This design was run with modified .lib files in place of the original ASAP7 PDK's. Gate delays, capacitances and power were changed (see the excerpt below), so these are not the results of the original ASAP7. The PDK's .lef, .gds and wire RC files are unchanged.

==> config.mk <==
export PLATFORM = asap7
export DESIGN_NAME = maxpool2x2_stream
export DESIGN_NICKNAME = d
export VERILOG_FILES = /design/src/rtl/maxpool2x2_stream.sv
export SDC_FILE = /design/constraint.sdc
export NUM_CORES = 1
export LEC_CHECK = 0
export ABC_AREA = 1
export ABC_CLOCK_PERIOD_IN_PS = 1095
export BUFFER_PORTS_ARGS = -buffer_cell BUFx2_ASAP7_75t_R
export CORE_AREA = 1 1 24 24.2
export CORNER = TC
export DETAILED_ROUTE_END_ITERATION = 12
export DIE_AREA = 0 0 25 25.2
export PLACE_DENSITY_LB_ADDON = 0.25
export RECOVER_POWER = 50
export SYNTH_ARGS = -nofsm -noshare
export SYNTH_HDL_FRONTEND = slang
export SYNTH_SLANG_ARGS = --single-unit
export TC_NLDM_LIB_FILES = /design/modified/asap7sc7p5t_AO_RVT_TT_nldm_211120.lib /design/modified/asap7sc7p5t_INVBUF_RVT_TT_nldm_220122.lib /design/modified/asap7sc7p5t_OA_RVT_TT_nldm_211120.lib /design/modified/asap7sc7p5t_SIMPLE_RVT_TT_nldm_211120.lib /design/modified/asap7sc7p5t_SEQ_RVT_TT_nldm_220123.lib
==> constraint.sdc <==
# times in ps, capacitances in fF
create_clock -name clk -period 1095 [get_ports clk]
set_input_delay 54.75 -clock clk [delete_from_list [all_inputs] [get_ports clk]]
set_output_delay 54.75 -clock clk [all_outputs]
set_load 1 [all_outputs]
==> src/rtl/maxpool2x2_stream.sv <==
// maxpool2x2_stream: streaming 2x2 / stride-2 max pooling over a raster-scan
// pixel stream. A horizontal pair maximum is formed on every odd column; on even
// rows it is parked in a half-width line buffer, and on odd rows it is combined
// with the parked value to emit one pooled pixel. No backpressure; one pixel per
// cycle is sustained indefinitely, and gaps on valid_in simply hold all state.
module maxpool2x2_stream #(
  parameter int DATA_WIDTH = 16,
  parameter int IMG_WIDTH  = 28,
  parameter int IMG_HEIGHT = 28
) (
  input  logic                         clk,
  input  logic                         reset,
  input  logic                         valid_in,
  input  logic signed [DATA_WIDTH-1:0] data_in,
  output logic                         valid_out,
  output logic signed [DATA_WIDTH-1:0] data_out,
  output logic                         frame_done
);

  localparam int COL_W  = (IMG_WIDTH  > 2) ? $clog2(IMG_WIDTH)  : 1;
  localparam int ROW_W  = (IMG_HEIGHT > 2) ? $clog2(IMG_HEIGHT) : 1;
  localparam int HALF_W = IMG_WIDTH / 2;
  localparam int IDX_W  = (HALF_W > 1) ? $clog2(HALF_W) : 1;

  // Odd or degenerate frame dimensions cannot be tiled by 2x2 blocks.
  generate
    if ((IMG_WIDTH % 2) != 0 || IMG_WIDTH < 2 ||
        (IMG_HEIGHT % 2) != 0 || IMG_HEIGHT < 2) begin : g_bad_params
      $error("maxpool2x2_stream: IMG_WIDTH and IMG_HEIGHT must be even and >= 2");
    end
  endgenerate

  function automatic logic signed [DATA_WIDTH-1:0] smax(
    input logic signed [DATA_WIDTH-1:0] a,
    input logic signed [DATA_WIDTH-1:0] b
  );
    return (a > b) ? a : b;
  endfunction

  logic        [COL_W-1:0]      col_q, col_d;
  logic        [ROW_W-1:0]      row_q, row_d;
  logic signed [DATA_WIDTH-1:0] hmax_q, hmax_d;
  logic                         valid_q, valid_d;
  logic signed [DATA_WIDTH-1:0] data_q, data_d;
  logic                         done_q, done_d;

  // Line buffer is data-only: every entry is written on an even row before an
  // odd row reads it, so it needs no reset.
  logic signed [DATA_WIDTH-1:0] linebuf [HALF_W];

  logic                         last_col, last_row, col_odd, row_odd;
  logic        [IDX_W-1:0]      idx;
  logic signed [DATA_WIDTH-1:0] pair, result;

  // Position decode and the two max comparators (horizontal pair, vertical merge).
  always_comb begin
    last_col = (col_q == COL_W'(IMG_WIDTH - 1));
    last_row = (row_q == ROW_W'(IMG_HEIGHT - 1));
    col_odd  = col_q[0];
    row_odd  = row_q[0];
    idx      = IDX_W'(col_q >> 1);
    pair     = smax(hmax_q, data_in);
    result   = smax(linebuf[idx], pair);
  end

  // Next-state: raster counters, pair holding register and the output register.
  always_comb begin
    col_d   = col_q;
    row_d   = row_q;
    hmax_d  = hmax_q;
    valid_d = 1'b0;
    data_d  = data_q;
    done_d  = 1'b0;
    if (valid_in) begin
      if (last_col) begin
        col_d = '0;
        row_d = last_row ? '0 : row_q + ROW_W'(1);
      end else begin
        col_d = col_q + COL_W'(1);
      end
      if (!col_odd) begin
        hmax_d = data_in;
      end
      if (col_odd && row_odd) begin
        valid_d = 1'b1;
        data_d  = result;
        done_d  = last_col && last_row;
      end
    end
  end

  // ---- stage boundary: input pixel -> registered pooled output ----
  // State register with asynchronous reset; a reset mid-frame restarts at (0,0).
  always_ff @(posedge clk or posedge reset) begin
    if (reset) begin
      col_q   <= '0;
      row_q   <= '0;
      hmax_q  <= '0;
      valid_q <= 1'b0;
      data_q  <= '0;
      done_q  <= 1'b0;
    end else begin
      col_q   <= col_d;
      row_q   <= row_d;
      hmax_q  <= hmax_d;
      valid_q <= valid_d;
      data_q  <= data_d;
      done_q  <= done_d;
    end
  end

  // Park the horizontal pair maximum of each even row for the odd row below it.
  always_ff @(posedge clk) begin
    if (valid_in && col_odd && !row_odd) begin
      linebuf[idx] <= pair;
    end
  end

  assign valid_out  = valid_q;
  assign data_out   = data_q;
  assign frame_done = done_q;

endmodule

==> asap7_excerpts/config.mk <==
# From asap7/config.mk (excerpt)
# The design's config.mk overrides what is set with ?=.
export DONT_USE_CELLS          = *x1p*_ASAP7* *xp*_ASAP7*
export DONT_USE_CELLS          += SDF* ICG*
export PLACE_DENSITY ?= 0.60
export MIN_ROUTING_LAYER       ?= M2
export MIN_CLK_ROUTING_LAYER   ?= M4
export MAX_ROUTING_LAYER       ?= M7
==> asap7_excerpts/tech.lef <==
# From asap7/lef/asap7_tech_1x_201209.lef (excerpt)
LAYER M1
  TYPE ROUTING ;
  DIRECTION VERTICAL ;
  PITCH 0.036 ;
  WIDTH 0.018 ;
END M1
LAYER M2
  TYPE ROUTING ;
  DIRECTION HORIZONTAL ;
  WIDTH 0.018 ;
  PITCH 0.045 0.036 ;
END M2
LAYER M3
  TYPE ROUTING ;
  DIRECTION VERTICAL ;
  PITCH 0.036 ;
  WIDTH 0.018 ;
END M3
LAYER M4
  TYPE ROUTING ;
  DIRECTION HORIZONTAL ;
  PITCH 0.048 ;
  WIDTH 0.024 ;
END M4
LAYER M5
  TYPE ROUTING ;
  DIRECTION VERTICAL ;
  PITCH 0.048 ;
  WIDTH 0.024 ;
END M5
LAYER M6
  TYPE ROUTING ;
  DIRECTION HORIZONTAL ;
  PITCH 0.064 ;
  WIDTH 0.032 ;
END M6
LAYER M7
  TYPE ROUTING ;
  DIRECTION VERTICAL ;
  PITCH 0.064 ;
  WIDTH 0.032 ;
  TYPE ROUTING ;
  DIRECTION VERTICAL ;
END M7
# From asap7/lef/asap7sc7p5t_28_R_1x_220121a.lef (excerpt)
SITE asap7sc7p5t
  CLASS CORE ;
  SIZE 0.054 BY 0.270 ;
END asap7sc7p5t
==> asap7_excerpts/setRC.tcl <==
# From asap7/setRC.tcl (excerpt)
# kohm/um and fF/um, for estimates until the routed wires are extracted.
set_layer_rc -layer M2 -resistance 4.62311E-02 -capacitance 1.84542E-01
set_layer_rc -layer M3 -resistance 3.63251E-02 -capacitance 1.53955E-01
set_layer_rc -layer M4 -resistance 2.03083E-02 -capacitance 1.89434E-01
set_layer_rc -layer M5 -resistance 1.93005E-02 -capacitance 1.71593E-01
set_layer_rc -layer M6 -resistance 1.18619E-02 -capacitance 1.76146E-01
set_layer_rc -layer M7 -resistance 1.25311E-02 -capacitance 1.47030E-01
set_wire_rc -signal -resistance 3.23151E-02 -capacitance 1.73323E-01
set_wire_rc -clock -resistance 5.13971E-02 -capacitance 1.44549E-01
==> asap7_excerpts/modified/cells.lib <==
/* modified .lib: these are not the original PDK's values */
/* Excerpt of the modified library that the flow read. It holds, for a selection of cell families,
   the type with the most total area after synthesis of run 1. It also covers part of the worst
   setup path after synthesis of run 1. Some of that path's arcs have their delay table, with only
   the index points near the path's slews and loads. Where several tables fit an arc's edges, the
   slowest sets its delay; tables that set no delay on this path are left out. Further tables are
   examples, with their first few index points only. All files have the units and conditions of the
   first. Everything else is left out. */
/* /design/modified/asap7sc7p5t_AO_RVT_TT_nldm_211120.lib (modified) */
library (asap7sc7p5t_AO_RVT_TT_nldm_211120) {
  delay_model : table_lookup;
  capacitive_load_unit (1,ff);
  leakage_power_unit : "1pW";
  time_unit : "1ps";
  voltage_unit : "1V";
  input_threshold_pct_fall : 50;
  input_threshold_pct_rise : 50;
  nom_voltage : 0.7;
  output_threshold_pct_fall : 50;
  output_threshold_pct_rise : 50;
  slew_lower_threshold_pct_fall : 10;
  slew_lower_threshold_pct_rise : 10;
  slew_upper_threshold_pct_fall : 90;
  slew_upper_threshold_pct_rise : 90;
  lu_table_template (delay_template_7x7_x1) {
    variable_1 : input_net_transition;
    variable_2 : total_output_net_capacitance;
  }
  power_lut_template (power_template_7x7_x1) {
    variable_1 : input_transition_time;
    variable_2 : total_output_net_capacitance;
  }
  cell (AO21x1_ASAP7_75t_R) {
    area : 0.08748;
    leakage_power () {
      value : 183.213;
    }
    pin (Y) {
      direction : output;
      function : "(A1 * A2) + (B)";
      max_capacitance : 46.08;
      internal_power () {
        related_pin : "B";
        when : "(!A1 * !A2)";
        rise_power (power_template_7x7_x1) {
          index_1 ("5, 10, 20");
          index_2 ("0.72, 1.44, 2.88");
          values ( \
            "0.157672, 0.163997, 0.169174", \
            "0.151183, 0.15715, 0.162518", \
            "0.144824, 0.149853, 0.156627" \
          );
        }
      }
    }
    pin (A1) {
      direction : input;
      capacitance : 0.522663;
    }
    pin (A2) {
      direction : input;
      capacitance : 0.535819;
    }
    pin (B) {
      direction : input;
      capacitance : 0.536493;
    }
  }
  cell (AOI21x1_ASAP7_75t_R) {
    area : 0.11664;
    pin (Y) {
      direction : output;
      function : "(!A1 * !B) + (!A2 * !B)";
      max_capacitance : 23.04;
      timing () {
        related_pin : "A2";
        timing_sense : negative_unate;
        timing_type : combinational;
        cell_rise (delay_template_7x7_x1) {
          index_1 ("20, 40, 80");
          index_2 ("5.76, 11.52, 23.04");
          values ( \
            "48.9524, 81.0282, 145.129", \
            "56.622, 88.7208, 153.088", \
            "70.5073, 104.267, 168.682" \
          );
        }
      }
    }
    pin (A1) {
      direction : input;
      capacitance : 1.04577;
    }
    pin (A2) {
      direction : input;
      capacitance : 0.905492;
    }
    pin (B) {
      direction : input;
      capacitance : 1.06631;
    }
  }
}
/* /design/modified/asap7sc7p5t_INVBUF_RVT_TT_nldm_220122.lib (modified) */
library (asap7sc7p5t_INVBUF_RVT_TT_nldm_211120) {
  lu_table_template (delay_template_7x7_x1) {
    variable_1 : input_net_transition;
    variable_2 : total_output_net_capacitance;
  }
  cell (BUFx2_ASAP7_75t_R) {
    area : 0.0729;
    leakage_power () {
      value : 206.003;
    }
    pin (Y) {
      direction : output;
      function : "A";
      max_capacitance : 92.16;
      timing () {
        related_pin : "A";
        timing_sense : positive_unate;
        timing_type : combinational;
        cell_fall (delay_template_7x7_x1) {
          index_1 ("40, 80");
          index_2 ("5.76, 11.52, 23.04");
          values ( \
            "39.0928, 48.9076, 67.8717", \
            "48.5818, 58.5026, 77.6311" \
          );
        }
      }
    }
    pin (A) {
      direction : input;
      capacitance : 0.470166;
    }
  }
  cell (INVx1_ASAP7_75t_R) {
    area : 0.04374;
    leakage_power () {
      value : 69.0644;
    }
    pin (Y) {
      direction : output;
      function : "!A";
      max_capacitance : 46.08;
    }
    pin (A) {
      direction : input;
      capacitance : 0.545537;
    }
  }
  cell (INVx4_ASAP7_75t_R) {
    area : 0.08748;
    pin (Y) {
      direction : output;
      function : "!A";
      max_capacitance : 184.32;
      timing () {
        related_pin : "A";
        timing_sense : negative_unate;
        timing_type : combinational;
        cell_fall (delay_template_7x7_x1) {
          index_1 ("80, 160, 320");
          index_2 ("2.88, 5.76, 11.52, 23.04");
          values ( \
            "19.4897, 27.1945, 38.6385, 55.3429", \
            "25.1587, 35.7031, 51.4554, 74.241", \
            "31.7186, 46.2437, 68.1174, 99.8875" \
          );
        }
      }
    }
    pin (A) {
      direction : input;
      capacitance : 2.05608;
    }
  }
}
/* /design/modified/asap7sc7p5t_OA_RVT_TT_nldm_211120.lib (modified) */
library (asap7sc7p5t_OA_RVT_TT_nldm_211120) {
  lu_table_template (delay_template_7x7_x1) {
    variable_1 : input_net_transition;
    variable_2 : total_output_net_capacitance;
  }
  cell (OA22x2_ASAP7_75t_R) {
    area : 0.1458;
    leakage_power () {
      value : 299.608;
    }
    pin (Y) {
      direction : output;
      function : "(A1 * B1) + (A1 * B2) + (A2 * B1) + (A2 * B2)";
      max_capacitance : 92.16;
    }
    pin (A1) {
      direction : input;
      capacitance : 0.519873;
    }
    pin (A2) {
      direction : input;
      capacitance : 0.55657;
    }
    pin (B1) {
      direction : input;
      capacitance : 0.475144;
    }
    pin (B2) {
      direction : input;
      capacitance : 0.526926;
    }
  }
  cell (OAI21x1_ASAP7_75t_R) {
    area : 0.11664;
    pin (Y) {
      direction : output;
      function : "(!A1 * !A2) + (!B)";
      max_capacitance : 46.08;
      timing () {
        related_pin : "A2";
        timing_sense : negative_unate;
        timing_type : combinational;
        cell_fall (delay_template_7x7_x1) {
          index_1 ("20, 40, 80");
          index_2 ("2.88, 5.76, 11.52");
          values ( \
            "24.6363, 35.9549, 58.5996", \
            "30.3262, 42.6428, 65.2125", \
            "38.7556, 53.3745, 78.3607" \
          );
        }
      }
    }
    pin (A1) {
      direction : input;
      capacitance : 1.05678;
    }
    pin (A2) {
      direction : input;
      capacitance : 0.904872;
    }
    pin (B) {
      direction : input;
      capacitance : 1.18816;
    }
  }
}
/* /design/modified/asap7sc7p5t_SIMPLE_RVT_TT_nldm_211120.lib (modified) */
library (asap7sc7p5t_SIMPLE_RVT_TT_nldm_211120) {
  lu_table_template (delay_template_7x7_x1) {
    variable_1 : input_net_transition;
    variable_2 : total_output_net_capacitance;
  }
  power_lut_template (power_template_7x7_x1) {
    variable_1 : input_transition_time;
    variable_2 : total_output_net_capacitance;
  }
  cell (AND3x1_ASAP7_75t_R) {
    area : 0.08748;
    leakage_power () {
      value : 119.904;
    }
    pin (Y) {
      direction : output;
      function : "(A * B * C)";
      max_capacitance : 46.08;
      timing () {
        related_pin : "A";
        timing_sense : positive_unate;
        timing_type : combinational;
        cell_rise (delay_template_7x7_x1) {
          index_1 ("5, 10");
          index_2 ("0.72, 1.44, 2.88");
          values ( \
            "26.2838, 30.8227, 38.585", \
            "27.8388, 32.4344, 40.1076" \
          );
        }
      }
    }
    pin (A) {
      direction : input;
      capacitance : 0.518984;
    }
    pin (B) {
      direction : input;
      capacitance : 0.486653;
    }
    pin (C) {
      direction : input;
      capacitance : 0.486015;
    }
  }
  cell (NAND2x1_ASAP7_75t_R) {
    area : 0.08748;
    leakage_power () {
      value : 204.368;
    }
    pin (Y) {
      direction : output;
      function : "(!A) + (!B)";
      max_capacitance : 46.08;
      timing () {
        related_pin : "B";
        timing_sense : negative_unate;
        timing_type : combinational;
        cell_rise (delay_template_7x7_x1) {
          index_1 ("10, 20, 40");
          index_2 ("0.72, 1.44");
          values ( \
            "17.377, 22.5183", \
            "22.7574, 28.6936", \
            "30.3968, 38.496" \
          );
        }
      }
    }
    pin (A) {
      direction : input;
      capacitance : 1.14861;
    }
    pin (B) {
      direction : input;
      capacitance : 1.14878;
    }
  }
  cell (NOR2x1_ASAP7_75t_R) {
    area : 0.08748;
    leakage_power () {
      value : 112.426;
    }
    pin (Y) {
      direction : output;
      function : "(!A * !B)";
      max_capacitance : 46.08;
      internal_power () {
        related_pin : "B";
        rise_power (power_template_7x7_x1) {
          index_1 ("5, 10, 20");
          index_2 ("0.72, 1.44, 2.88");
          values ( \
            "0.228081, 0.232551, 0.235763", \
            "0.22085, 0.227728, 0.229636", \
            "0.215885, 0.21955, 0.223622" \
          );
        }
      }
    }
    pin (A) {
      direction : input;
      capacitance : 0.881197;
    }
    pin (B) {
      direction : input;
      capacitance : 0.895118;
    }
  }
  cell (NOR3x1_ASAP7_75t_R) {
    area : 0.16038;
    pin (Y) {
      direction : output;
      function : "(!A * !B * !C)";
      max_capacitance : 46.08;
      timing () {
        related_pin : "A";
        timing_sense : negative_unate;
        timing_type : combinational;
        cell_rise (delay_template_7x7_x1) {
          index_1 ("10, 20");
          index_2 ("0.72, 1.44");
          values ( \
            "10.7203, 13.8523", \
            "13.165, 16.7669" \
          );
        }
      }
    }
    pin (A) {
      direction : input;
      capacitance : 1.15794;
    }
    pin (B) {
      direction : input;
      capacitance : 1.12482;
    }
    pin (C) {
      direction : input;
      capacitance : 1.08698;
    }
  }
  cell (OR4x1_ASAP7_75t_R) {
    area : 0.10206;
    leakage_power () {
      value : 159;
    }
    pin (Y) {
      direction : output;
      function : "(A) + (B) + (C) + (D)";
      max_capacitance : 46.08;
      timing () {
        related_pin : "A";
        timing_sense : positive_unate;
        timing_type : combinational;
        cell_rise (delay_template_7x7_x1) {
          index_1 ("5, 10, 20");
          index_2 ("0.72, 1.44");
          values ( \
            "18.0853, 22.1933", \
            "20.3565, 24.4451", \
            "24.2624, 28.3535" \
          );
        }
      }
    }
    pin (A) {
      direction : input;
      capacitance : 0.745219;
    }
    pin (B) {
      direction : input;
      capacitance : 0.689819;
    }
    pin (C) {
      direction : input;
      capacitance : 0.684721;
    }
    pin (D) {
      direction : input;
      capacitance : 0.70904;
    }
  }
  cell (TIEHIx1_ASAP7_75t_R) {
    area : 0.04374;
    leakage_power () {
      value : 1.65721;
    }
    pin (H) {
      direction : output;
      function : "1";
    }
  }
  cell (XNOR2x1_ASAP7_75t_R) {
    area : 0.17496;
    leakage_power () {
      value : 292.758;
    }
    pin (Y) {
      direction : output;
      function : "(A * B) + (!A * !B)";
      max_capacitance : 46.08;
    }
    pin (A) {
      direction : input;
      capacitance : 1.68671;
    }
    pin (B) {
      direction : input;
      capacitance : 1.68315;
    }
  }
  cell (XOR2x1_ASAP7_75t_R) {
    area : 0.17496;
    pin (Y) {
      direction : output;
      function : "(A * !B) + (!A * B)";
      max_capacitance : 46.08;
      timing () {
        related_pin : "B";
        timing_sense : positive_unate;
        timing_type : combinational;
        when : "!A";
        cell_fall (delay_template_7x7_x1) {
          index_1 ("40, 80");
          index_2 ("0.72, 1.44, 2.88");
          values ( \
            "40.1039, 42.6867, 46.7131", \
            "50.9018, 53.5354, 57.8553" \
          );
        }
      }
    }
    pin (A) {
      direction : input;
      capacitance : 1.68609;
    }
    pin (B) {
      direction : input;
      capacitance : 1.69006;
    }
  }
}
/* /design/modified/asap7sc7p5t_SEQ_RVT_TT_nldm_220123.lib (modified) */
library (asap7sc7p5t_SEQ_RVT_TT_nldm_220123) {
  lu_table_template (delay_template_7x7) {
    variable_1 : input_net_transition;
    variable_2 : total_output_net_capacitance;
  }
  power_lut_template (passive_power_template_7x1) {
    variable_1 : input_transition_time;
  }
  cell (DFFASRHQNx1_ASAP7_75t_R) {
    area : 0.37908;
    pin (QN) {
      direction : output;
      function : "IQN";
      max_capacitance : 46.08;
      timing () {
        related_pin : "CLK";
        timing_sense : non_unate;
        timing_type : rising_edge;
        cell_fall (delay_template_7x7) {
          index_1 ("5, 10");
          index_2 ("1.44, 2.88, 5.76");
          values ( \
            "73.8289, 85.3644, 102.42", \
            "76.0195, 87.5607, 104.616" \
          );
        }
      }
    }
    pin (CLK) {
      direction : input;
      capacitance : 0.481415;
    }
    pin (D) {
      direction : input;
      capacitance : 0.584146;
    }
    pin (RESETN) {
      direction : input;
      capacitance : 0.769382;
    }
    pin (SETN) {
      direction : input;
      capacitance : 1.12263;
    }
    ff (IQN,IQNN) {
      clear : "!SETN";
      clocked_on : "CLK";
      next_state : "!D";
      preset : "!RESETN";
    }
  }
  cell (DFFHQNx1_ASAP7_75t_R) {
    area : 0.2916;
    leakage_power () {
      value : 441.095;
    }
    pin (QN) {
      direction : output;
      function : "IQN";
      max_capacitance : 46.08;
    }
    pin (CLK) {
      direction : input;
      capacitance : 0.493725;
      internal_power () {
        when : "(!D * !QN)";
        fall_power (passive_power_template_7x1) {
          index_1 ("5, 10");
          values ( \
            "0.717296, 0.713006" \
          );
        }
      }
    }
    pin (D) {
      direction : input;
      capacitance : 0.581175;
    }
    ff (IQN,IQNN) {
      clocked_on : "CLK";
      next_state : "!D";
    }
  }
}
# results with the modified .lib
## After elaboration in Yosys (flattened, before gate mapping)

Memories as Yosys holds them, arrays and structs flattened.
Index checks and enable logic that the tools add are counted.

| word-level totals | value |
|---|---|
| input bits | 19 |
| memories kept | 1 |
| bits in writable memories | 224 |
| bits in registers | 44 |

| operators by class | value |
|---|---|
| reductions and logical operators | 8 |
| add/subtract/negate cells | 2 |
| bitwise logic cells | 1 |
| muxes and demuxes | 10 |
| order comparisons | 2 |
| eq/ne operators | 2 |

Memory list:

| name | depth | bits a word | read ports | clocked after Yosys merged registers in | wr ports | RTL line | RTL |
|---|---|---|---|---|---|---|---|
| linebuf | 14 | 16 | 1 | 0 | 1 | 49 | `logic signed [DATA_WIDTH-1:0] linebuf [HALF_W];` |

Operators with widths:

| operator | number |
|---|---|
| 16-bit > comparator | 2 |
| 16-bit 2-to-1 mux | 2 |
| 5-bit by 1-bit adder with 5-bit output, second input constant | 2 |
| 5-bit equality test, second input constant | 2 |
| 5-bit 2-to-1 mux | 2 |
| 1-bit 2-to-1 mux | 6 |
| 2-bit AND reduction | 3 |
| 1-bit logical AND | 4 |
| 1-bit logical NOT | 1 |
| 1-bit inverter | 1 |

## Depth between registers and ports, before layout

Gate-level depths: netlist of run 1.

| depth | value |
|---|---|
| depth after elaboration | 4 |
| mapped depth | 25 |
| depth with buffers taken out | 23 |

## Worst setup path before layout of run 1

Ideal clock, no wire load.

| timing | value |
|---|---|
| path type | register to register |
| start | reg hmax_q[15] |
| end | reg data_q[6], in the netlist data_out[6] |
| stages on the path, launching flop included | 19 |
| data required time | 1062.4 ps |
| setup slack | 439.2 ps |
| library setup time | 32.6 ps |
| arrival | 623.3 ps |
| buffers on the path | 2 |
| cells stage by stage | DFFASRHQNx1 -> XOR2x1 -> NAND2x1 -> NOR2x1 -> NAND2x1 -> OAI21x1 -> BUFx2 -> NOR3x1 -> NOR2x2 -> NOR2x2 -> NOR3x2 -> NAND2x1 -> NOR3x1 -> AOI21x1 -> INVx4 -> BUFx12f -> NOR3x1 -> NOR2x1 -> OAI21x1 |

| between the ends | value |
|---|---|
| word-level cells in the longest chain between the ends | 4 |

Ends and longest elaborated chain:

| element | RTL line | RTL |
|---|---|---|
| start: declaration | 42 | `logic signed [DATA_WIDTH-1:0] hmax_q, hmax_d;` |
| start signal: assignment | 105 | `hmax_q <= hmax_d;` |
| 16-bit > comparator | 37 | `return (a > b) ? a : b;` |
| 16-bit 2-to-1 mux * | 37 |  |
| 16-bit > comparator | 37 |  |
| 16-bit 2-to-1 mux * | 37 |  |
| end signal: assignment | 107 | `data_q <= data_d;` |
| end: declaration | 44 | `logic signed [DATA_WIDTH-1:0] data_q, data_d;` |

Mark *: on every way between the ends. The rest lies on a longest branch, timed or not.
A chain may end at the register's enable or synchronous reset.

## Worst setup path in the final report of run 1

| timing | value |
|---|---|
| start | reg hmax_q[14] |
| end | reg data_q[2], in the netlist data_out[2] |

Same word-level chain as after synthesis.

## Cells and area after synthesis of run 1, for the excerpt's cell types

Cells by type:

| cell | number | total area (µm²) |
|---|---|---|
| DFFHQNx1 | 224 | 65.318 |
| NOR2x1 | 441 | 38.579 |
| AO21x1 | 252 | 22.045 |
| DFFASRHQNx1 | 44 | 16.680 |
| NOR3x1 | 66 | 10.585 |
| INVx1 | 188 | 8.223 |
| AOI21x1 | 61 | 7.115 |
| BUFx2 | 92 | 6.707 |
| OA22x2 | 37 | 5.395 |
| OAI21x1 | 28 | 3.266 |
| AND3x1 | 35 | 3.062 |
| XNOR2x1 | 10 | 1.750 |
| NAND2x1 | 11 | 0.962 |
| XOR2x1 | 1 | 0.175 |
| OR4x1 | 1 | 0.102 |
| INVx4 | 1 | 0.087 |
| TIEHIx1 | 1 | 0.044 |
| other types (18) | 161 | 19.304 |
| total | 1654 | 209.398 |

## Cell delays on the worst setup path before layout of run 1

Ideal clock, no wire load.

| launch | value |
|---|---|
| path type | register to register |
| clock arrival at the launching flip-flop | 0.0 ps |

Arc by arc:

| cell | pins | transitions | slew at the input (ps) | fanout | load capacitance (fF) | cell delay (ps) | output arrival (ps) |
|---|---|---|---|---|---|---|---|
| DFFASRHQNx1 | CLK to QN | rise to fall | 0.0 | 4 | 4.30 | 91.6 | 91.6 |
| XOR2x1 | B to Y | fall to fall | 59.9 | 2 | 2.34 | 50.7 | 142.3 |
| NAND2x1 | B to Y | fall to rise | 39.1 | 1 | 0.85 | 31.5 | 173.7 |
| NOR2x1 | A to Y | rise to fall | 33.6 | 1 | 1.15 | 19.2 | 192.9 |
| NAND2x1 | B to Y | fall to rise | 19.3 | 1 | 0.90 | 23.9 | 216.8 |
| OAI21x1 | A2 to Y | rise to fall | 27.7 | 7 | 7.22 | 44.3 | 261.0 |
| BUFx2 | A to Y | fall to fall | 69.4 | 10 | 11.25 | 55.5 | 316.5 |
| NOR3x1 | B to Y | fall to rise | 43.1 | 2 | 2.68 | 29.0 | 345.5 |
| NOR2x2 | A to Y | rise to fall | 38.2 | 3 | 3.41 | 23.0 | 368.5 |
| NOR2x2 | B to Y | fall to rise | 23.8 | 1 | 2.20 | 15.4 | 383.8 |
| NOR3x2 | B to Y | rise to fall | 18.5 | 2 | 2.29 | 17.0 | 400.9 |
| NAND2x1 | A to Y | fall to rise | 24.6 | 1 | 1.04 | 31.5 | 432.4 |
| NOR3x1 | C to Y | rise to fall | 33.1 | 1 | 0.90 | 21.9 | 454.3 |
| AOI21x1 | A2 to Y | fall to rise | 21.6 | 7 | 7.77 | 60.8 | 515.1 |
| INVx4 | A to Y | rise to fall | 105.2 | 6 | 7.84 | 34.5 | 549.6 |
| BUFx12f | A to Y | fall to fall | 40.5 | 10 | 11.55 | 30.4 | 580.0 |
| NOR3x1 | A to Y | fall to rise | 13.4 | 1 | 0.85 | 12.1 | 592.2 |
| NOR2x1 | A to Y | rise to fall | 18.8 | 1 | 0.90 | 14.3 | 606.5 |
| OAI21x1 | A2 to Y | fall to rise | 14.3 | 1 | 0.58 | 16.8 | 623.3 |

| end of the path | value |
|---|---|
| arrival | 623.3 ps |
| data required time | 1062.5 ps |
| setup slack | 439.2 ps |

# results with the modified .lib
==> results of run 1 <==
-- worst min-delay path by stage --
stage | slack, ps | to | start | depth (start not counted)
4_1_cts | 1 | hmax_q[15] | data_in[15] | 2
3_3_place_gp | 89 | frame_done | row_q[2] | 2
3_5_place_dp | 90 | frame_done | row_q[2] | 2
5_1_grt | 0.08 | col_q[0] | valid_in | 2
6_report | 3 | hmax_q[12] | data_in[12] | 2
2_1_floorplan | 68 | hmax_q[10] | data_in[10] | 1
-- routing by layer --
metal / GRT usage (%) / share of wire (%) / routed length, um / vias to the layer above
M1: - / - / - / 5286
M2: 21.1 / 44 / 1960 / 7567
M3: 17.8 / 49 / 2200 / 487
M4: 1.28 / 5.6 / 253 / 56
M5: 1.08 / 1.6 / 74 / 0
M6: 0 / 0 / 0 / 0
M7: 0 / 0 / 0 / -
-- cells by family after synthesis --
group	after synthesis	share of synthesized area, %
other	1	0.0209
AND/OR/NAND/NOR	595	27.8
XOR/XNOR	18	1.46
buffers and inverters	311	8.59
AO/OA/AOI/OAI	461	23.0
flip-flops	268	39.2
-- through the flow --
stage / setup WS [ps] / utilization (%) / cell area, um2 / hold WS, ps
finish: 126 / 41.6 / 219 / 3.37
global route: 99.7 / 41.6 / 219 / 0.0808
CTS: 228 / 41.7 / 220 / 1.41
detailed placement: 229 / 40.2 / 212 / 89.7
global placement: 236 / 40.2 / 212 / 89.5
floorplan: 439 / - / 211 / 68.4
-- cells in the final DEF, fill, tap and decap left out, types with 2 or more instances in the layout --
cell type / instances
INVx4_ASAP7_75t_R: 3
OA22x2_ASAP7_75t_R: 37
OAI22x1_ASAP7_75t_R: 21
INVx2_ASAP7_75t_R: 11
BUFx4_ASAP7_75t_R: 3
AO21x1_ASAP7_75t_R: 252
XNOR2x2_ASAP7_75t_R: 3
OAI21x1_ASAP7_75t_R: 28
BUFx3_ASAP7_75t_R: 13
AND2x2_ASAP7_75t_R: 20
NOR2x1_ASAP7_75t_R: 446
DFFASRHQNx1_ASAP7_75t_R: 44
AND3x1_ASAP7_75t_R: 35
INVx5_ASAP7_75t_R: 2
NOR3x1_ASAP7_75t_R: 66
OA211x2_ASAP7_75t_R: 6
XOR2x2_ASAP7_75t_R: 4
NOR2x2_ASAP7_75t_R: 12
AOI21x1_ASAP7_75t_R: 61
BUFx16f_ASAP7_75t_R: 16
OA21x2_ASAP7_75t_R: 38
TIEHIx1_ASAP7_75t_R: 44
AOI22x1_ASAP7_75t_R: 17
BUFx8_ASAP7_75t_R: 3
XNOR2x1_ASAP7_75t_R: 10
BUFx2_ASAP7_75t_R: 54
NAND2x1_ASAP7_75t_R: 11
INVx1_ASAP7_75t_R: 188
DFFHQNx1_ASAP7_75t_R: 224
-- sequential cells by signal (all words and copies together) (netlist names) --
register and cells:
row_q 5, linebuf 224, col_q 5, hmax_q 16, frame_done 1, valid_out 1, data_out 16
-- area by class of cell --
| class | count | area, um2 | area share [%] |
|---|---|---|---|
| multi-input cells | 1074 | 109 | 49.7 |
| well taps | 170 | 4.96 | 2.26 |
| inverters | 198 | 8.85 | 4.03 |
| flip-flops and latches | 268 | 82.0 | 37.4 |
| clock inverters | 10 | 1.40 | 0.638 |
| repair buffers | 67 | 5.07 | 2.31 |
| tie cells | 44 | 1.92 | 0.877 |
| clock buffers | 23 | 6.08 | 2.77 |
==> flow_summary.html, run 1 <==
<table>
<tr><th>Metric</th><th>Value</th></tr>
<tr><th colspan="2">Critical path</th></tr>
<tr><td>Critical path's most frequent cell</td><td>NOR2x1_ASAP7_75t_R</td></tr>
<tr><td>Critical Path Start</td><td>hmax_q[14]</td></tr>
<tr><td>Family with the most delay on the worst path</td><td>simple AND/OR/NAND/NOR gates</td></tr>
<tr><td>WS Path Type</td><td>reg2reg</td></tr>
<tr><td>Slowest stage cell, crit path</td><td>NOR2x1_ASAP7_75t_R</td></tr>
<tr><td>Worst-path cell chain</td><td>XNOR2x1 -&gt; NOR2x1 -&gt; INVx2 -&gt; NOR2x2 -&gt; NAND2x2 -&gt; NOR2x1 -&gt; NOR2x2 -&gt; NOR2x1 -&gt; NOR2x1 -&gt; NOR2x1 -&gt; INVx1 -&gt; OAI22x1 -&gt; NOR2x1 -&gt; OAI21x1 -&gt; NOR2x1 -&gt; OAI21x1 -&gt; AOI21x1 -&gt; NOR2x1 -&gt; OAI21x1</td></tr>
<tr><td>Worst setup endpoint</td><td>data_out[2]</td></tr>
<tr><td>Signal arrival time at the worst endpoint</td><td>roughly 1000 ps</td></tr>
<tr><td>Path length in cells of the critical path</td><td>19</td></tr>
<tr><td>Max Fanout on Critical Path</td><td>25</td></tr>
<tr><td>Crit path largest cell delay</td><td>roughly 170 ps</td></tr>
<tr><td>CP required</td><td>1148 ps</td></tr>
<tr><td>Worst setup EP type</td><td>register</td></tr>
<tr><td>Worst-case register-to-register setup slack</td><td>~130 ps</td></tr>
<tr><td>Destination of the worst register-to-register timing path</td><td>data_out[2]</td></tr>
<tr><td>Critical path startpoint category</td><td>register</td></tr>
<tr><td>Reg-to-Reg Start</td><td>hmax_q[14]</td></tr>
<tr><td>Depth of the worst register-to-register path</td><td>19</td></tr>
<tr><td>Buffer and inverter count on the worst path</td><td>2</td></tr>
<tr><th colspan="2">STA</th></tr>
<tr><td>Setup TNS</td><td>0 ps</td></tr>
<tr><td>Actual transition at the worst max-transition pin</td><td>roughly 320 ps</td></tr>
<tr><td>Headroom to the max-slew limit</td><td>1.24%</td></tr>
<tr><td>Unrepaired setup endpoints after global routing</td><td>false</td></tr>
<tr><td>Count of final setup violators</td><td>0</td></tr>
<tr><td>Final hold violations</td><td>0</td></tr>
<tr><td>Period Utilization, post-route</td><td>between 80 and 90%</td></tr>
<tr><td>Final critical-path required period</td><td>~970 ps</td></tr>
<tr><td>Worst setup skew after layout</td><td>between 10 and 15 ps</td></tr>
<tr><td>Max Freq</td><td>around 1000 MHz</td></tr>
<tr><td>Final-report max-slew violation count</td><td>0</td></tr>
<tr><th colspan="2">Die</th></tr>
<tr><td>Die height</td><td>approximately 25 um</td></tr>
<tr><td>Site row count</td><td>85</td></tr>
<tr><td>Chip width</td><td>~25 um</td></tr>
<tr><td>Top-level I/O count</td><td>37</td></tr>
<tr><td>Floorplan Core Area</td><td>about 530 um2</td></tr>
<tr><td>Starting utilization of the core area</td><td>about two fifths</td></tr>
<tr><td>Full die area</td><td>between 600 and 700 um2</td></tr>
<tr><th colspan="2">Logic synthesis</th></tr>
<tr><td>Most common cell in the synthesized netlist</td><td>NOR2x1_ASAP7_75t_R</td></tr>
<tr><td>Post-Syn Instances</td><td>between 1500 and 2000</td></tr>
<tr><td>Register area share after synthesis</td><td>around two fifths</td></tr>
<tr><td>Fraction of synthesis flops using an asynchronous set or reset pin</td><td>between 15 and 20%</td></tr>
<tr><td>Top_reg_cell synth</td><td>DFFHQNx1_ASAP7_75t_R</td></tr>
<tr><td>Synth Warn #</td><td>1</td></tr>
<tr><td>Largest area contributor in the netlist</td><td>DFFHQNx1_ASAP7_75t_R</td></tr>
<tr><td>Count of distinct cell types in the synthesized netlist</td><td>35</td></tr>
<tr><td>Post-synth top area share</td><td>between 30% and 40%</td></tr>
<tr><td>Avg Synthesized Cell Area</td><td>~0.13 um2</td></tr>
<tr><td>Synthesis-stage register bit count</td><td>268</td></tr>
<tr><td>Leading cell types by count after synthesis</td><td>NOR2x1_ASAP7_75t_R, AO21x1_ASAP7_75t_R, DFFHQNx1_ASAP7_75t_R, INVx1_ASAP7_75t_R, BUFx2_ASAP7_75t_R</td></tr>
<tr><td>Cells taking the most area after synthesis</td><td>DFFHQNx1_ASAP7_75t_R, NOR2x1_ASAP7_75t_R, AO21x1_ASAP7_75t_R</td></tr>
<tr><td>Post-synthesis instance area</td><td>around 210 um2</td></tr>
<tr><th colspan="2">Final layout</th></tr>
<tr><td>Growth of design area from synthesis to finish</td><td>4.76%</td></tr>
<tr><td>Number of fill cells</td><td>between 2000 and 3000</td></tr>
<tr><td>Final cell count without fillers</td><td>about 1900</td></tr>
<tr><td>NumNets Final</td><td>approximately 1700</td></tr>
<tr><td>Number of antenna repair diodes</td><td>0</td></tr>
<tr><td>Fraction of final layout cells with drive strength greater than 1</td><td>between 10 and 15%</td></tr>
<tr><th colspan="2">Route</th></tr>
<tr><td>Wire length after detailed routing</td><td>between 4 and 5 mm</td></tr>
<tr><td>Final routed wire length divided by cell count</td><td>around 2.4 um</td></tr>
<tr><td>Ratio of routed vias to standard cells</td><td>~7.2</td></tr>
<tr><td>Post-route DRC violation count</td><td>0</td></tr>
<tr><td>DRC marker count from the first detailed-route iteration</td><td>between 200 and 300</td></tr>
<tr><td>Pre-Repair DR Iteration Count</td><td>3</td></tr>
<tr><td>Count of vias placed by the detailed router</td><td>around 13000</td></tr>
<tr><td>Antenna viol nets, final</td><td>0</td></tr>
<tr><th colspan="2">Global route</th></tr>
<tr><td>Overall global routing resource usage</td><td>under 10%</td></tr>
<tr><td>Number of global-route vias before repair</td><td>roughly 12000</td></tr>
<tr><td>Maximum number of pins on one net before global-route repair</td><td>between 40 and 50</td></tr>
<tr><td>Wire length of the first global-routing pass</td><td>~6.8 mm</td></tr>
<tr><td>Overflow left after global routing</td><td>0</td></tr>
<tr><th colspan="2">Outcome</th></tr>
<tr><td>Status</td><td>finished clean</td></tr>
<tr><th colspan="2">Clock network</th></tr>
<tr><td>Number of H-tree branching levels</td><td>1</td></tr>
<tr><td>Clock latency on the worst-skew pair</td><td>around 90 ps</td></tr>
<tr><td>Number of buffers added by the clock tree synthesis step</td><td>19</td></tr>
<tr><td>Post-CTS resize count</td><td>0</td></tr>
<tr><td>Maximum buffer depth of the clock tree</td><td>3</td></tr>
<tr><td>Hold buffers post-CTS</td><td>6</td></tr>
<tr><td>Setup Buffers After CTS</td><td>0</td></tr>
<tr><td>Clock slew seen by the registers of the worst setup and hold paths</td><td>between 15 and 20 ps</td></tr>
<tr><td>Clock root buffer</td><td>BUFx8_ASAP7_75t_R</td></tr>
<tr><td>Total clock sinks</td><td>around 270</td></tr>
<tr><td>Clock tree from TritonCTS</td><td>done</td></tr>
<tr><th colspan="2">Flow run</th></tr>
<tr><td>Max-capacitance violation count</td><td>0</td></tr>
<tr><th colspan="2">Hold path</th></tr>
<tr><td>Kind of path behind the tightest hold check</td><td>in2reg</td></tr>
<tr><th colspan="2">Place</th></tr>
<tr><td>Inst Count DP</td><td>~1800</td></tr>
<tr><td>Port-buffer cells</td><td>36</td></tr>
<tr><td>Final weighted congestion in routability-driven placement</td><td>roughly 0.57</td></tr>
<tr><td>DP HPWL</td><td>between 3 and 4 mm</td></tr>
</table>
Power of run 1 is left out: the tool's default activity adds up to more than one toggle a clock period on the data nets, which glitch-free logic cannot reach.
==> inputs of run 2 (changes only) <==
- ABC_CLOCK_PERIOD_IN_PS: 1095 -> 930
- CORE_AREA: 1 1 24 24.2 -> 1 1 22.7 22.9
- DIE_AREA: 0 0 25 25.2 -> 0 0 23.7 23.9
- clock period: 1095 -> 930 ps (I/O delays scaled with it)
# results with the modified .lib
==> run 2 against run 1 <==
Net effect: clock skew decreased by 2.3 ps; global-route usage up 0.75 points; critical endpoint is now data_out[1]; worst hold slack improved by 5.4 ps; register-to-register slack got worse by 70 ps; design area is 0.46% higher; worst setup slack worse by 70 ps; die area decreased by 10%; highest routed layer unchanged; via count rose by 0.57%; clock-buffer cell count up 4; flip-flop and latch count did not move; fmax grew 11%.
==> flow_summary.html, run 2 (synthesis results as in run 1) <==
<table>
<tr><th>Metric</th><th>Value</th></tr>
<tr><th colspan="2">Clock network</th></tr>
<tr><td>Clock tree from TritonCTS</td><td>done (unchanged)</td></tr>
<tr><td>Number of H-tree branching levels</td><td>1 (unchanged)</td></tr>
<tr><td>Maximum buffer depth of the clock tree</td><td>3 (unchanged)</td></tr>
<tr><td>Setup Buffers After CTS</td><td>0 (unchanged)</td></tr>
<tr><td>Clock slew seen by the registers of the worst setup and hold paths</td><td>19 ps (was 16 ps)</td></tr>
<tr><td>Clock root buffer</td><td>BUFx8_ASAP7_75t_R (unchanged)</td></tr>
<tr><td>Number of buffers added by the clock tree synthesis step</td><td>18 (was 19)</td></tr>
<tr><td>Total clock sinks</td><td>268 (unchanged)</td></tr>
<tr><td>Clock latency on the worst-skew pair</td><td>89 ps (was 90 ps)</td></tr>
<tr><th colspan="2">Die</th></tr>
<tr><td>Die height</td><td>23.9 um (was 25.2 um)</td></tr>
<tr><td>Chip width</td><td>23.7 um (was 25 um)</td></tr>
<tr><td>Top-level I/O count</td><td>37 (unchanged)</td></tr>
<tr><td>Floorplan Core Area</td><td>468 um2 (was 527 um2)</td></tr>
<tr><td>Starting utilization of the core area</td><td>44.8% (was 39.8%)</td></tr>
<tr><td>Full die area</td><td>566 um2 (was 630 um2)</td></tr>
<tr><td>Site row count</td><td>80 (was 85)</td></tr>
<tr><th colspan="2">STA</th></tr>
<tr><td>Period Utilization, post-route</td><td>94.1% (was 88.5%)</td></tr>
<tr><td>Final-report max-slew violation count</td><td>0 (unchanged)</td></tr>
<tr><td>Actual transition at the worst max-transition pin</td><td>256 ps (was 316 ps)</td></tr>
<tr><td>Final critical-path required period</td><td>875 ps (was 969 ps)</td></tr>
<tr><td>Count of final setup violators</td><td>0 (unchanged)</td></tr>
<tr><td>Final hold violations</td><td>0 (unchanged)</td></tr>
<tr><td>Setup TNS</td><td>0 ps (unchanged)</td></tr>
<tr><td>Max Freq</td><td>1140 MHz (was 1030 MHz)</td></tr>
<tr><td>Worst hold margin</td><td>8.77 ps (was 3.37 ps)</td></tr>
<tr><td>Unrepaired setup endpoints after global routing</td><td>false (unchanged)</td></tr>
<tr><td>Worst setup skew after layout</td><td>8.15 ps (was 10.4 ps)</td></tr>
<tr><td>Headroom to the max-slew limit</td><td>20.1% (was 1.24%)</td></tr>
<tr><th colspan="2">Route</th></tr>
<tr><td>Antenna viol nets, final</td><td>0 (unchanged)</td></tr>
<tr><td>Wire length after detailed routing</td><td>4.36 mm (was 4.50 mm)</td></tr>
<tr><td>Final routed wire length divided by cell count</td><td>2.35 um (was 2.43 um)</td></tr>
<tr><td>DRC marker count from the first detailed-route iteration</td><td>252 (was 288)</td></tr>
<tr><td>Ratio of routed vias to standard cells</td><td>7.26 (was 7.23)</td></tr>
<tr><td>Count of vias placed by the detailed router</td><td>13500 (was 13400)</td></tr>
<tr><td>Pre-Repair DR Iteration Count</td><td>3 (unchanged)</td></tr>
<tr><td>Post-route DRC violation count</td><td>0 (unchanged)</td></tr>
<tr><th colspan="2">Critical path</th></tr>
<tr><td>Worst setup EP type</td><td>register (unchanged)</td></tr>
<tr><td>Destination of the worst register-to-register timing path</td><td>data_out[1] (was data_out[2])</td></tr>
<tr><td>WS Path Type</td><td>reg2reg (unchanged)</td></tr>
<tr><td>Worst-case register-to-register setup slack</td><td>55 ps (was 126 ps)</td></tr>
<tr><td>Max Fanout on Critical Path</td><td>25 (unchanged)</td></tr>
<tr><td>Critical path startpoint category</td><td>register (unchanged)</td></tr>
<tr><td>CP required</td><td>980 ps (was 1148 ps)</td></tr>
<tr><td>Signal arrival time at the worst endpoint</td><td>925 ps (was 1023 ps)</td></tr>
<tr><td>Depth of the worst register-to-register path</td><td>19 (unchanged)</td></tr>
<tr><td>Reg-to-Reg Start</td><td>hmax_q[14] (unchanged)</td></tr>
<tr><th colspan="2">Final layout</th></tr>
<tr><td>Register name with the most flops</td><td>linebuf (unchanged)</td></tr>
<tr><td>Most common cell after layout, fill and taps aside</td><td>NOR2x1_ASAP7_75t_R (unchanged)</td></tr>
<tr><td>Growth of design area from synthesis to finish</td><td>5.25% (was 4.76%)</td></tr>
<tr><td>Fraction of final layout cells with drive strength greater than 1</td><td>14.4% (was 13.8%)</td></tr>
<tr><td>Most frequent cells in the layout</td><td>NOR2x1_ASAP7_75t_R, AO21x1_ASAP7_75t_R, DFFHQNx1_ASAP7_75t_R (unchanged)</td></tr>
<tr><td>Util after Layout</td><td>47.1% (was 41.6%)</td></tr>
<tr><td>Number of antenna repair diodes</td><td>0 (unchanged)</td></tr>
<tr><td>NumNets Final</td><td>1704 (was 1691)</td></tr>
<tr><td>Number of fill cells</td><td>2371 (was 2578)</td></tr>
<tr><td>Flip-flop count of the largest register after layout</td><td>224 (unchanged)</td></tr>
<tr><td>Final cell count without fillers</td><td>1856 (was 1854)</td></tr>
<tr><th colspan="2">Global route</th></tr>
<tr><td>Wire length of the first global-routing pass</td><td>6.75 mm (was 6.78 mm)</td></tr>
<tr><td>Overflow left after global routing</td><td>0 (unchanged)</td></tr>
<tr><td>Overall global routing resource usage</td><td>9.28% (was 8.53%)</td></tr>
<tr><td>Maximum number of pins on one net before global-route repair</td><td>45 (unchanged)</td></tr>
<tr><td>Number of global-route vias before repair</td><td>12200 (was 12000)</td></tr>
<tr><th colspan="2">Hold path</th></tr>
<tr><td>Start point of the worst min-delay path</td><td>data_in[0] (was data_in[12])</td></tr>
<tr><td>Kind of path behind the tightest hold check</td><td>in2reg (unchanged)</td></tr>
<tr><td>Endpoint with the worst hold slack</td><td>hmax_q[0] (was hmax_q[12])</td></tr>
<tr><td>Depth of the worst hold-timing path</td><td>3 (was 2)</td></tr>
<tr><th colspan="2">Place</th></tr>
<tr><td>Inst Count DP</td><td>1807 (was 1814)</td></tr>
<tr><td>DP HPWL</td><td>2.91 mm (was 3.00 mm)</td></tr>
<tr><td>Final weighted congestion in routability-driven placement</td><td>0.589 (was 0.574)</td></tr>
<tr><td>Port-buffer cells</td><td>36 (unchanged)</td></tr>
<tr><th colspan="2">Flow run</th></tr>
<tr><td>Max-capacitance violation count</td><td>0 (unchanged)</td></tr>
<tr><th colspan="2">Outcome</th></tr>
<tr><td>Status</td><td>finished clean (unchanged)</td></tr>
</table>
run 2: changes by cell type in the layout (fill, tap and decap cells not counted), moves of 2 or more:
| cell | delta |
|---|---|
| BUFx2_ASAP7_75t_R | +12 |
| BUFx24_ASAP7_75t_R | +2 |
| BUFx3_ASAP7_75t_R | +2 |
| BUFx4_ASAP7_75t_R | +2 |
| INVx1_ASAP7_75t_R | -2 |
| INVx3_ASAP7_75t_R | +2 |
| INVx4_ASAP7_75t_R | -2 |
| INVx5_ASAP7_75t_R | -2 |
| NOR2x1_ASAP7_75t_R | +2 |
| NOR2x2_ASAP7_75t_R | -2 |
run 2: worst max-delay path, cell delays in order (launching register included):
cell and delay (ps):
DFFASRHQNx1_ASAP7_75t_R 108, XNOR2x1_ASAP7_75t_R 41, NOR2x1_ASAP7_75t_R 22, INVx2_ASAP7_75t_R 14
NOR2x2_ASAP7_75t_R 14, NAND2x1_ASAP7_75t_R 33, NOR2x1_ASAP7_75t_R 25, NOR2x2_ASAP7_75t_R 76
NOR2x2_ASAP7_75t_R 107, NOR2x1_ASAP7_75t_R 40, NOR2x1_ASAP7_75t_R 30, INVx2_ASAP7_75t_R 46
OAI22x1_ASAP7_75t_R 36, NOR2x1_ASAP7_75t_R 20, OAI21x1_ASAP7_75t_R 19, NOR2x1_ASAP7_75t_R 19
OAI21x1_ASAP7_75t_R 88, AOI21x1_ASAP7_75t_R 48, NOR2x1_ASAP7_75t_R 19, OAI21x1_ASAP7_75t_R 19
run 2: through the flow:
step | area [um2] | worst slack, ps
floorplan | 211 | 274
global placement | 212 | 70.7
detailed placement | 212 | 64.6
CTS | 221 | 58.0
global route | 220 | 18.7
finish | 220 | 55.1
run 2: timing repair:
item                      in CTS  in global routing
hold buffers                  17                  1
resized for setup              0                  0
hold endpoints to repair      47                  1
run 2: how the worst max path moves through the flow:
| stage | start | end | cells past startpoint |
|---|---|---|---|
| after floorplan | hmax_q[15] | data_out[6] | 18 |
| after detailed placement | hmax_q[14] | data_out[11] | 19 |
| after global routing | hmax_q[14] | data_out[1] | 19 |
| after global placement | hmax_q[14] | data_out[1] | 20 |
| after CTS | hmax_q[14] | data_out[1] | 19 |
| final | hmax_q[14] | data_out[1] | 19 |
run 2: area by class of cell:
type	count	area (um2)	area share (%)
Timing Repair Buffer	81	6.12	2.78
Clock inverter	4	0.525	0.238
Tap cell	160	4.67	2.12
Clock buffer	27	7.36	3.34
Sequential cell	268	82.0	37.2
Multi-Input combinational cell	1074	109	49.4
Inverter	198	8.88	4.03
Tie cell	44	1.92	0.873
run 2: metal layers:
metal / vias up / global-route usage (%) / routed length (um)
M7: - / 0 / 0
M3: 544 / 19.4 / 2140
M6: 0 / 0 / 0
M4: 53 / 1.39 / 312
M2: 7565 / 22.9 / 1850
M1: 5310 / - / -
M5: 0 / 1.31 / 64
Power of run 2 is left out for the same reason.
